`src/rtl/pe_job_sched.sv`:
```
// rtl/pe_job_sched.sv - round-robin two-requester job scheduler in front of a 2x2 pe array
module pe_job_sched #(
    parameter int WIDTH     = 4,
    parameter int CREDITS   = 3,
    parameter int MAX_BEATS = 8
) (
    input  logic                       clk,
    input  logic                       rst,
    input  logic                       r0_val,
    output logic                       r0_rdy,
    input  logic [4*WIDTH-1:0]         r0_a,
    input  logic [4*WIDTH-1:0]         r0_b,
    input  logic                       r0_last,
    input  logic                       r1_val,
    output logic                       r1_rdy,
    input  logic [4*WIDTH-1:0]         r1_a,
    input  logic [4*WIDTH-1:0]         r1_b,
    input  logic                       r1_last,
    output logic                       pe_psh,
    output logic [4*WIDTH-1:0]         pe_ain,
    output logic [4*WIDTH-1:0]         pe_bin,
    input  logic [4*(2*WIDTH+1)-1:0]   pe_cout,
    input  logic                       pe_cout_val,
    output logic                       pe_pop,
    output logic                       rsp_val,
    input  logic                       rsp_rdy,
    output logic [4*(2*WIDTH+1)-1:0]   rsp_data,
    output logic                       rsp_id,
    output logic                       rsp_last,
    output logic                       busy,
    output logic                       err
);
    localparam int CNT_W = $clog2(CREDITS + 1);
    localparam int PTR_W = (CREDITS > 1) ? $clog2(CREDITS) : 1;
    localparam int BC_W  = $clog2(MAX_BEATS + 1);

    typedef enum logic {IDLE, BURST} state_t;

    state_t             state_q, state_d;
    logic               owner_q, owner_d;
    logic               rr_ptr_q, rr_ptr_d;
    logic [BC_W-1:0]    beat_cnt_q, beat_cnt_d;
    logic [CNT_W-1:0]   outstanding_q;
    logic [PTR_W-1:0]   wr_ptr_q, rd_ptr_q;
    logic               tag_id_q   [CREDITS];
    logic               tag_last_q [CREDITS];
    logic               err_q;

    logic               own_val, own_last, credit_ok, accept, tag_last;
    logic               fifo_empty, tag_pop, force_end;
    logic [4*WIDTH-1:0] own_a, own_b;

    function automatic logic [PTR_W-1:0] ptr_inc(input logic [PTR_W-1:0] p);
        return (p == PTR_W'(CREDITS - 1)) ? '0 : p + 1'b1;
    endfunction

    // Everything below is viewed through the currently granted requester.
    assign own_val   = owner_q ? r1_val  : r0_val;
    assign own_last  = owner_q ? r1_last : r0_last;
    assign own_a     = owner_q ? r1_a    : r0_a;
    assign own_b     = owner_q ? r1_b    : r0_b;

    // Credit check uses the registered count only, so a pop never frees a slot in the same cycle.
    assign credit_ok = outstanding_q < CNT_W'(CREDITS);
    assign r0_rdy    = (state_q == BURST) && !owner_q && credit_ok;
    assign r1_rdy    = (state_q == BURST) &&  owner_q && credit_ok;
    assign accept    = (state_q == BURST) && own_val && credit_ok;
    assign tag_last  = own_last || (beat_cnt_q == BC_W'(MAX_BEATS - 1));

    // Response side is a pure pass-through; tags come from the FIFO head.
    assign fifo_empty = (outstanding_q == '0);
    assign rsp_val    = pe_cout_val;
    assign rsp_data   = pe_cout;
    assign pe_pop     = pe_cout_val && rsp_rdy;
    assign tag_pop    = pe_pop && !fifo_empty;
    assign rsp_id     = fifo_empty ? 1'b0 : tag_id_q[rd_ptr_q];
    assign rsp_last   = fifo_empty ? 1'b0 : tag_last_q[rd_ptr_q];
    assign busy       = (state_q != IDLE) || !fifo_empty;
    assign err        = err_q;

    // Grant arbitration in IDLE and burst length tracking in BURST.
    always_comb begin
        state_d    = state_q;
        owner_d    = owner_q;
        rr_ptr_d   = rr_ptr_q;
        beat_cnt_d = beat_cnt_q;
        force_end  = 1'b0;
        case (state_q)
            IDLE: begin
                if (r0_val || r1_val) begin
                    state_d    = BURST;
                    beat_cnt_d = '0;
                    if (r0_val && r1_val) begin
                        owner_d  = rr_ptr_q;
                        rr_ptr_d = !rr_ptr_q;
                    end else begin
                        owner_d  = r1_val;
                    end
                end
            end
            BURST: begin
                if (accept) begin
                    beat_cnt_d = beat_cnt_q + 1'b1;
                    if (tag_last) begin
                        state_d   = IDLE;
                        force_end = !own_last;
                    end
                end
            end
            default: state_d = IDLE;
        endcase
    end

    // FSM and arbitration state register.
    always_ff @(posedge clk or posedge rst) begin
        if (rst) begin
            state_q    <= IDLE;
            owner_q    <= 1'b0;
            rr_ptr_q   <= 1'b0;
            beat_cnt_q <= '0;
        end else begin
            state_q    <= state_d;
            owner_q    <= owner_d;
            rr_ptr_q   <= rr_ptr_d;
            beat_cnt_q <= beat_cnt_d;
        end
    end

    // In-flight credit count doubles as tag FIFO occupancy; pops on an empty FIFO are ignored.
    always_ff @(posedge clk or posedge rst) begin
        if (rst) begin
            outstanding_q <= '0;
            wr_ptr_q      <= '0;
            rd_ptr_q      <= '0;
        end else begin
            if (accept && !tag_pop) begin
                outstanding_q <= outstanding_q + 1'b1;
            end else if (!accept && tag_pop) begin
                outstanding_q <= outstanding_q - 1'b1;
            end
            if (accept) begin
                wr_ptr_q <= ptr_inc(wr_ptr_q);
            end
            if (tag_pop) begin
                rd_ptr_q <= ptr_inc(rd_ptr_q);
            end
        end
    end

    // Tag storage; validity is tracked by the pointers, so no reset is needed.
    always_ff @(posedge clk) begin
        if (accept) begin
            tag_id_q[wr_ptr_q]   <= owner_q;
            tag_last_q[wr_ptr_q] <= tag_last;
        end
    end

    // Registered push into the array; lanes hold their last value between pushes.
    always_ff @(posedge clk or posedge rst) begin
        if (rst) begin
            pe_psh <= 1'b0;
            pe_ain <= '0;
            pe_bin <= '0;
        end else begin
            pe_psh <= accept;
            if (accept) begin
                pe_ain <= own_a;
                pe_bin <= own_b;
            end
        end
    end

    // Sticky error: a job cut short at MAX_BEATS, or a result with no tag to own it.
    always_ff @(posedge clk or posedge rst) begin
        if (rst) begin
            err_q <= 1'b0;
        end else if (force_end || (pe_cout_val && fifo_empty)) begin
            err_q <= 1'b1;
        end
    end
endmodule

```
`config.mk`:
```
export PLATFORM = asap7
export DESIGN_NAME = pe_job_sched
export DESIGN_NICKNAME = d
export VERILOG_FILES = /design/src/rtl/pe_job_sched.sv
export SDC_FILE = /design/constraint.sdc
export NUM_CORES = 1
export LEC_CHECK = 0
export BUFFER_PORTS_ARGS = -buffer_cell BUFx4_ASAP7_75t_R
export CORE_ASPECT_RATIO = 1.25
export CORE_MARGIN = 1.2
export CORE_UTILIZATION = 45
export CORNER = BC
export DETAILED_ROUTE_END_ITERATION = 6
export PLACE_DENSITY = 0.76
export REMOVE_ABC_BUFFERS = 1
export SETUP_SLACK_MARGIN = 20.0
export SYNTH_ARGS = -nofsm -noshare
export SYNTH_HDL_FRONTEND = slang
export SYNTH_SLANG_ARGS = --single-unit
export TNS_END_PERCENT = 30
```
`constraint.sdc`:
```
# times in ps, capacitances in fF
create_clock -name clk -period 440 [get_ports clk]
set_clock_uncertainty 15 [all_clocks]
set_input_delay 22 -clock clk [delete_from_list [all_inputs] [get_ports clk]]
set_output_delay 22 -clock clk [all_outputs]
set_load 5 [all_outputs]
```
==> metrics.yaml, run 1 <==
wl_mm: 1.19
seq_area_frac_synth: 0.412
synth-seq-cells: 53
synth_comb_area_leader: "compound AO/OA/AOI/OAI gates"
cts_sinks: 53
fp.dieW_um: 11.6
ys_warn_count: 1
grt_max_degree: 45
cp-end-kind: "register"
holdCritPathClass: "in2async"
p_seq_frac: 0.287
comb_power_share: 0.641
cts_setup_buffers: 0
dr.first_iter.drc_count: 89
die_h_um: 13.9
grt_usage: 0.0894
setup_viol: 0
wl_per_cell_um: 1.97
clock_latency_ps: 44
critPathSlowestCell: "NAND2x2"
final_cell_mix: "BUFx4, AO21x1, INVx1, DFFASRHQNx1, TIEHIx1"
wl_m4_um: 169
fmax_mhz: 3240
area_delta_synth_final_pct: 31.7
row_count: 42
synth_compound_area_frac: 0.282
antenna_left: 0
synthCells: 372
pwr_density_cell_mw_per_mm2: 22000
design.core.area_um2: 103
clockBufferDepth: 2
synth-xor-area-share: 0.0101
worst_pin_slew_ps: 128
relSlewSlack: 0.599
diodes: 0
p_int_mw: 0.805
final_core_util: 0.605
grt_pass1_wl_mm: 1.85
critPathMaxFanout: 40
outcome: "finished, final reports clean"
ir_drop_mv: 8.59
floorplan.initialDensity: 0.459
cts_root_buf: "BUFx4"
place_hpwl_um: 920
clkPwrFrac: 0.072
min_period_over_period: 0.702
slew_violations: 0
vias_per_cell: 6.25
yosys.area_share.adder: 0
gp_congestion: 0.540
synth_simple_gate_area_frac: 0.146
layout-drive-gt1-share: 0.489
via_count: 3788
io_pins: 185
dpl.cell_count: 555
start_kind: "register"
tritoncts: "built"
cts_buffers: 5
htreeDepth: 2
swShare: 0.415
cellLeakagePower_nw: 33.1
period_needed_ps: 309
post_synth_instance_area_um2: 47.5
cpPeakStageDelay_ps: 67
drc: 0
crit_type: "reg2reg"
ys_types: 36
switching_power_mw: 0.572
grt_pass1_vias: 3811
avgSynthCellArea_um2: 0.128
port-buffer-count: 112
m3_length_um: 510
rsz0062_at_grt: "false"
fill_cells: 577
maxCapViolCount: 0
crit_arrival_ps: 325
fin_nets: 629
path_cells: "BUFx3, AND2x4, AO21x2, NAND2x2, OA21x2"
gr-total-overflow: 0
layoutNonFillerInstCount: 606
layout_commonest_cell: "BUFx4"
m2Wirelength_um: 371
hold_viol: 0
dr.pass1.iters: 4
setup_tns_ps: 0
required_ps: 456
path_clk_slew_ps: 22
die_area_um2: 161
dr.max_layer_used: "M7"
-- power by group through the flow --
stage          Sequential [mW]  Combinational, mW  Clock (mW)
2_1_floorplan            0.409              0.650           0
3_3_place_gp             0.400              0.868           0
3_5_place_dp             0.401              0.878           0
4_1_cts                  0.395              0.888       0.100
5_1_grt                  0.400              0.920       0.105
6_report                 0.395              0.882      0.0996
-- flip-flops by register name (all words and copies together) (netlist names), 2 cells and up --
register,flops
pe_ain,16
tag_last_q,3
beat_cnt_q,4
rd_ptr_q,2
wr_ptr_q,2
pe_bin,16
tag_id_q,3
outstanding_q,2
-- cell type report --
type	instances	area (um2)	share of cell area
tap	84	2.45	0.0391
tie	47	2.06	0.0328
multi-input combinational	209	20.8	0.333
sequential	53	19.6	0.313
clock buffer	6	0.685	0.0109
clock inverter	2	0.160	0.00256
timing repair buffer	157	14.7	0.236
inverter	48	2.11	0.0338
-- synthesized netlist by cell type (all sizes together) --
cell type  number  area, um2
AND2           39       3.47
AND3            4      0.350
AND4            3      0.306
AND5            5      0.583
AO21           71       6.23
AO221           2      0.292
AO32            1      0.117
AOI21           9       1.05
AOI211          3      0.525
AOI221          1      0.204
BUF            61       4.99
DFFASRHQN      47       17.8
DFFHQN          6       1.75
INV            48       2.11
NAND2           7      0.671
NOR2            4      0.467
NOR3            1      0.160
OA21           35       3.57
OA211           3      0.350
OA22            1      0.146
OA33            1      0.146
OAI21           3      0.350
OAI22           3      0.437
OR2             3      0.262
OR3             4      0.350
OR4             3      0.306
TIEHI           1     0.0437
XNOR2           3      0.481
-- layer usage --
layer / vias to the layer above / GRT usage
M1: 1446 / -
M2: 1922 / 0.175
M3: 238 / 0.160
M4: 126 / 0.0540
M5: 46 / 0.0357
M6: 10 / 0.0329
M7: - / 0
-- final timing paths --
| path | start | end | slack (ps) | cells past startpoint |
|---|---|---|---|---|
| setup reg to reg | owner_q | pe_bin[11] | 131 | 5 |
| max in group asynchronous | rst | beat_cnt_q[2] | 331 | 4 |
| setup / recovery | owner_q | pe_bin[11] | 131 | 5 |
| min in group clk | r0_val | owner_q | 2 | 4 |
| hold reg to reg | tag_last_q[0] | tag_last_q[0] | 21 | 1 |
| hold / removal | rst | pe_ain[13] | 1 | 3 |
-- kinds of logic after synthesis --
kind of cell    after synthesis
compound gates              133
flops                        53
xor+xnor                      3
simple gates                 73
buf+inv                     109
other cells                   1
-- stage by stage --
step | total power, mW | area [um2] | setup slack (ps) | hold slack [ps]
after global routing | 1.43 | 62.6 | 121 | 1.43
after CTS | 1.38 | 62.6 | 136 | 0.690
final | 1.38 | 62.6 | 131 | 1.15
after detailed placement | 1.28 | 58.6 | 140 | 20.6
after floorplan | 1.06 | 44.6 | 82.1 | 8.60
after global placement | 1.27 | 58.6 | 145 | 20.3
-- critical path: cells and delay by family (launching register included) --
kind            cells  cell delay, ps
simple gates        2              94
compound gates      2              83
flops               1              48
buf+inv             1              36
-- timing repair --
action                                  in CTS  in global routing
resized for setup                            0                  0
hold buffers                                43                  0
endpoints found under the setup margin       0                  0
hold endpoints to repair                    57                  0
No activity file was read; power rests on OpenSTA's default activity.
==> inputs of run 2 (changes only) <==
==> constraint.sdc (replaced) <==
# times in ps, capacitances in fF
create_clock -name clk -period 300 [get_ports clk]
set_clock_uncertainty 15 [all_clocks]
set_input_delay 15 -clock clk [delete_from_list [all_inputs] [get_ports clk]]
set_output_delay 15 -clock clk [all_outputs]
set_load 5 [all_outputs]
==> run 2 against run 1 <==
Net effect: die area did not move; first-iteration DRC count rose by 7.9%; register-to-register slack got worse by 77 ps; hold slack improved by 1.3 ps; via count rose by 11%; worst setup slack got worse by 77 ps; sequential cell count did not move; final area rose by 8.2%; critical endpoint is now pe_bin[5]; largest power group unchanged.
==> metrics.yaml, run 2 (synthesized netlist as in run 1, its figures left out) <==
outcome: "finished, final reports clean"
gr-total-overflow: 0  # unchanged
diodes: 0  # unchanged
period_needed_ps: 246  # -63.3 ps
worst_pin_slew_ps: 127  # -1.29 ps
hold_viol: 0  # unchanged
cts_sinks: 53  # unchanged
pwr_density_cell_mw_per_mm2: 31300  # +42%
wl_per_cell_um: 1.96  # -0.19%
path_clk_slew_ps: 20  # -2 ps
rsz0062_at_grt: "false"
setup_viol: 0  # unchanged
path_cells: "NOR2x2, NOR2x2, NAND2x2, OA21x2"
clockBufferDepth: 2  # unchanged
cpPeakStageDelay_ps: 65  # -3 ps
ir_drop_mv: 9.66  # +12%
fin_nets: 699  # +11%
holdCritPathClass: "in2reg"
io_pins: 185  # unchanged
layoutNonFillerInstCount: 676  # +12%
final_cell_mix: "BUFx4, BUFx2, AO21x1"
port-buffer-count: 112  # unchanged
grt_pass1_vias: 4120  # +8.1%
critPathMaxFanout: 35  # -13%
layout-drive-gt1-share: 0.549  # +0.0605
dpl.cell_count: 560  # +0.90%
floorplan.initialDensity: 0.459  # unchanged
design.core.area_um2: 103  # unchanged
drc: 0  # unchanged
cp_top_family: "simple AND/OR/NAND/NOR gates"
required_ps: 316  # -140 ps
row_count: 42  # unchanged
cellLeakagePower_nw: 36.2  # +9.3%
via_count: 4212  # +11%
htreeDepth: 2  # unchanged
vias_per_cell: 6.23  # -0.32%
tritoncts: "built"
area_delta_synth_final_pct: 42.5
place_hpwl_um: 942  # +2.4%
min_period_over_period: 0.819  # +0.117
grt_max_degree: 48  # +6.7%
cts_hold_buf: 105  # +140%
crit_arrival_ps: 262  # -63 ps
dr.first_iter.drc_count: 96  # +7.9%
dr.pass1.iters: 4  # unchanged
grt_pass1_wl_mm: 2.04  # +10%
antenna_left: 0  # unchanged
cp_common_cell: "NOR2x2"
crit_type: "reg2reg"
wl_mm: 1.33  # +11%
gp_congestion: 0.553  # +2.3%
cts_root_buf: "BUFx4"
maxCapViolCount: 0  # unchanged
critPathSlowestCell: "DFFASRHQNx1"
slew_violations: 0  # unchanged
die_area_um2: 161  # unchanged
die_h_um: 13.9  # unchanged
fp.dieW_um: 11.6  # unchanged
reg_top3: "pe_ain x16, pe_bin x16, beat_cnt_q x4"
cts_buffers: 5  # unchanged
clock_latency_ps: 44  # about the same
cp-end-kind: "register"
relSlewSlack: 0.603  # +0.00402
timing.critical_path.buf_inv: 0  # -1
fmax_mhz: 4070  # +26%
stdcell_area_um2: 67.7  # +8.2%
dpl-instance-area_um2: 59.0  # +0.75%
ctsResizeCount: 0  # unchanged
start_kind: "register"
cts_setup_buffers: 0  # unchanged
layout_commonest_cell: "BUFx4"
grt_usage: 0.0986  # +0.00918
[run 2: cell types whose count changed in the layout (fill, tap and decap cells not counted)]
cell / change
BUFx8: -1
BUFx4f: +1
BUFx4: +1
INVx4: -1
BUFx2: +66
INVx3: -1
BUFx3: +5
[run 2: worst reg2reg max path, delay by kind of cell, from the launching register on]
| kind | cells | stage delay (ps) |
|---|---|---|
| AND/OR/NAND/NOR | 3 | 115 |
| AO/OA/AOI/OAI | 1 | 39 |
| flip-flops | 1 | 65 |
[run 2: path summary, 6_finish.rpt]
| kind | start | to | slack, ps | cells past startpoint |
|---|---|---|---|---|
| worst min-delay path | r0_b[3] | pe_bin[3] | 2 | 4 |
| max in group asynchronous | rst | pe_bin[12] | 224 | 5 |
| worst min register to register | tag_id_q[0] | tag_id_q[0] | 22 | 1 |
| worst max-delay path | outstanding_q[0] | pe_bin[5] | 54 | 4 |
| min in group asynchronous | rst | pe_ain[7] | 5 | 5 |
| worst max register to register | outstanding_q[0] | pe_bin[5] | 54 | 4 |
[run 2: cell type report]
class / instances / area [um2]
Sequential cell: 53 / 19.6
Timing Repair Buffer: 227 / 19.9
Fill cell: 542 / 35.8
Multi-Input combinational cell: 209 / 20.8
Inverter: 48 / 2.11
Clock buffer: 8 / 0.802
Tie cell: 47 / 2.06
Tap cell: 84 / 2.45
[run 2: per-layer routing]
metal  routed length [um]  share of wire  vias to the layer above  global-route usage
M1                      -              -                     1586                   -
M2                    390           0.29                     2157               0.182
M3                    596           0.45                      291               0.190
M4                    192           0.14                      124              0.0560
M5                    100          0.075                       44              0.0385
M6                     45          0.034                       10              0.0329
M7                      1        0.00075                        -                   0
[run 2: metrics by stage]
| step | total power, mW | setup TNS, ps | utilization | setup slack [ps] | hold slack, ps |
|---|---|---|---|---|---|
| 2_1_floorplan | 1.55 | -2034 | - | -57.9 | 1.60 |
| 3_3_place_gp | 1.88 | 0 | 0.571 | 70.5 | 15.1 |
| 3_5_place_dp | 1.89 | 0 | 0.571 | 64.6 | 15.1 |
| 4_1_cts | 2.12 | 0 | 0.652 | 60.2 | 0.210 |
| 5_1_grt | 2.19 | 0 | 0.654 | 45.8 | 0.674 |
| 6_report | 2.12 | 0 | 0.654 | 54.3 | 2.40 |
[run 2: power breakdown]
part / internal (mW) / switching [mW] / total (mW)
clock: 0.0604 / 0.0795 / 0.140
combinational: 0.717 / 0.692 / 1.41
sequential: 0.481 / 0.0918 / 0.573
total: 1.26 / 0.864 / 2.12
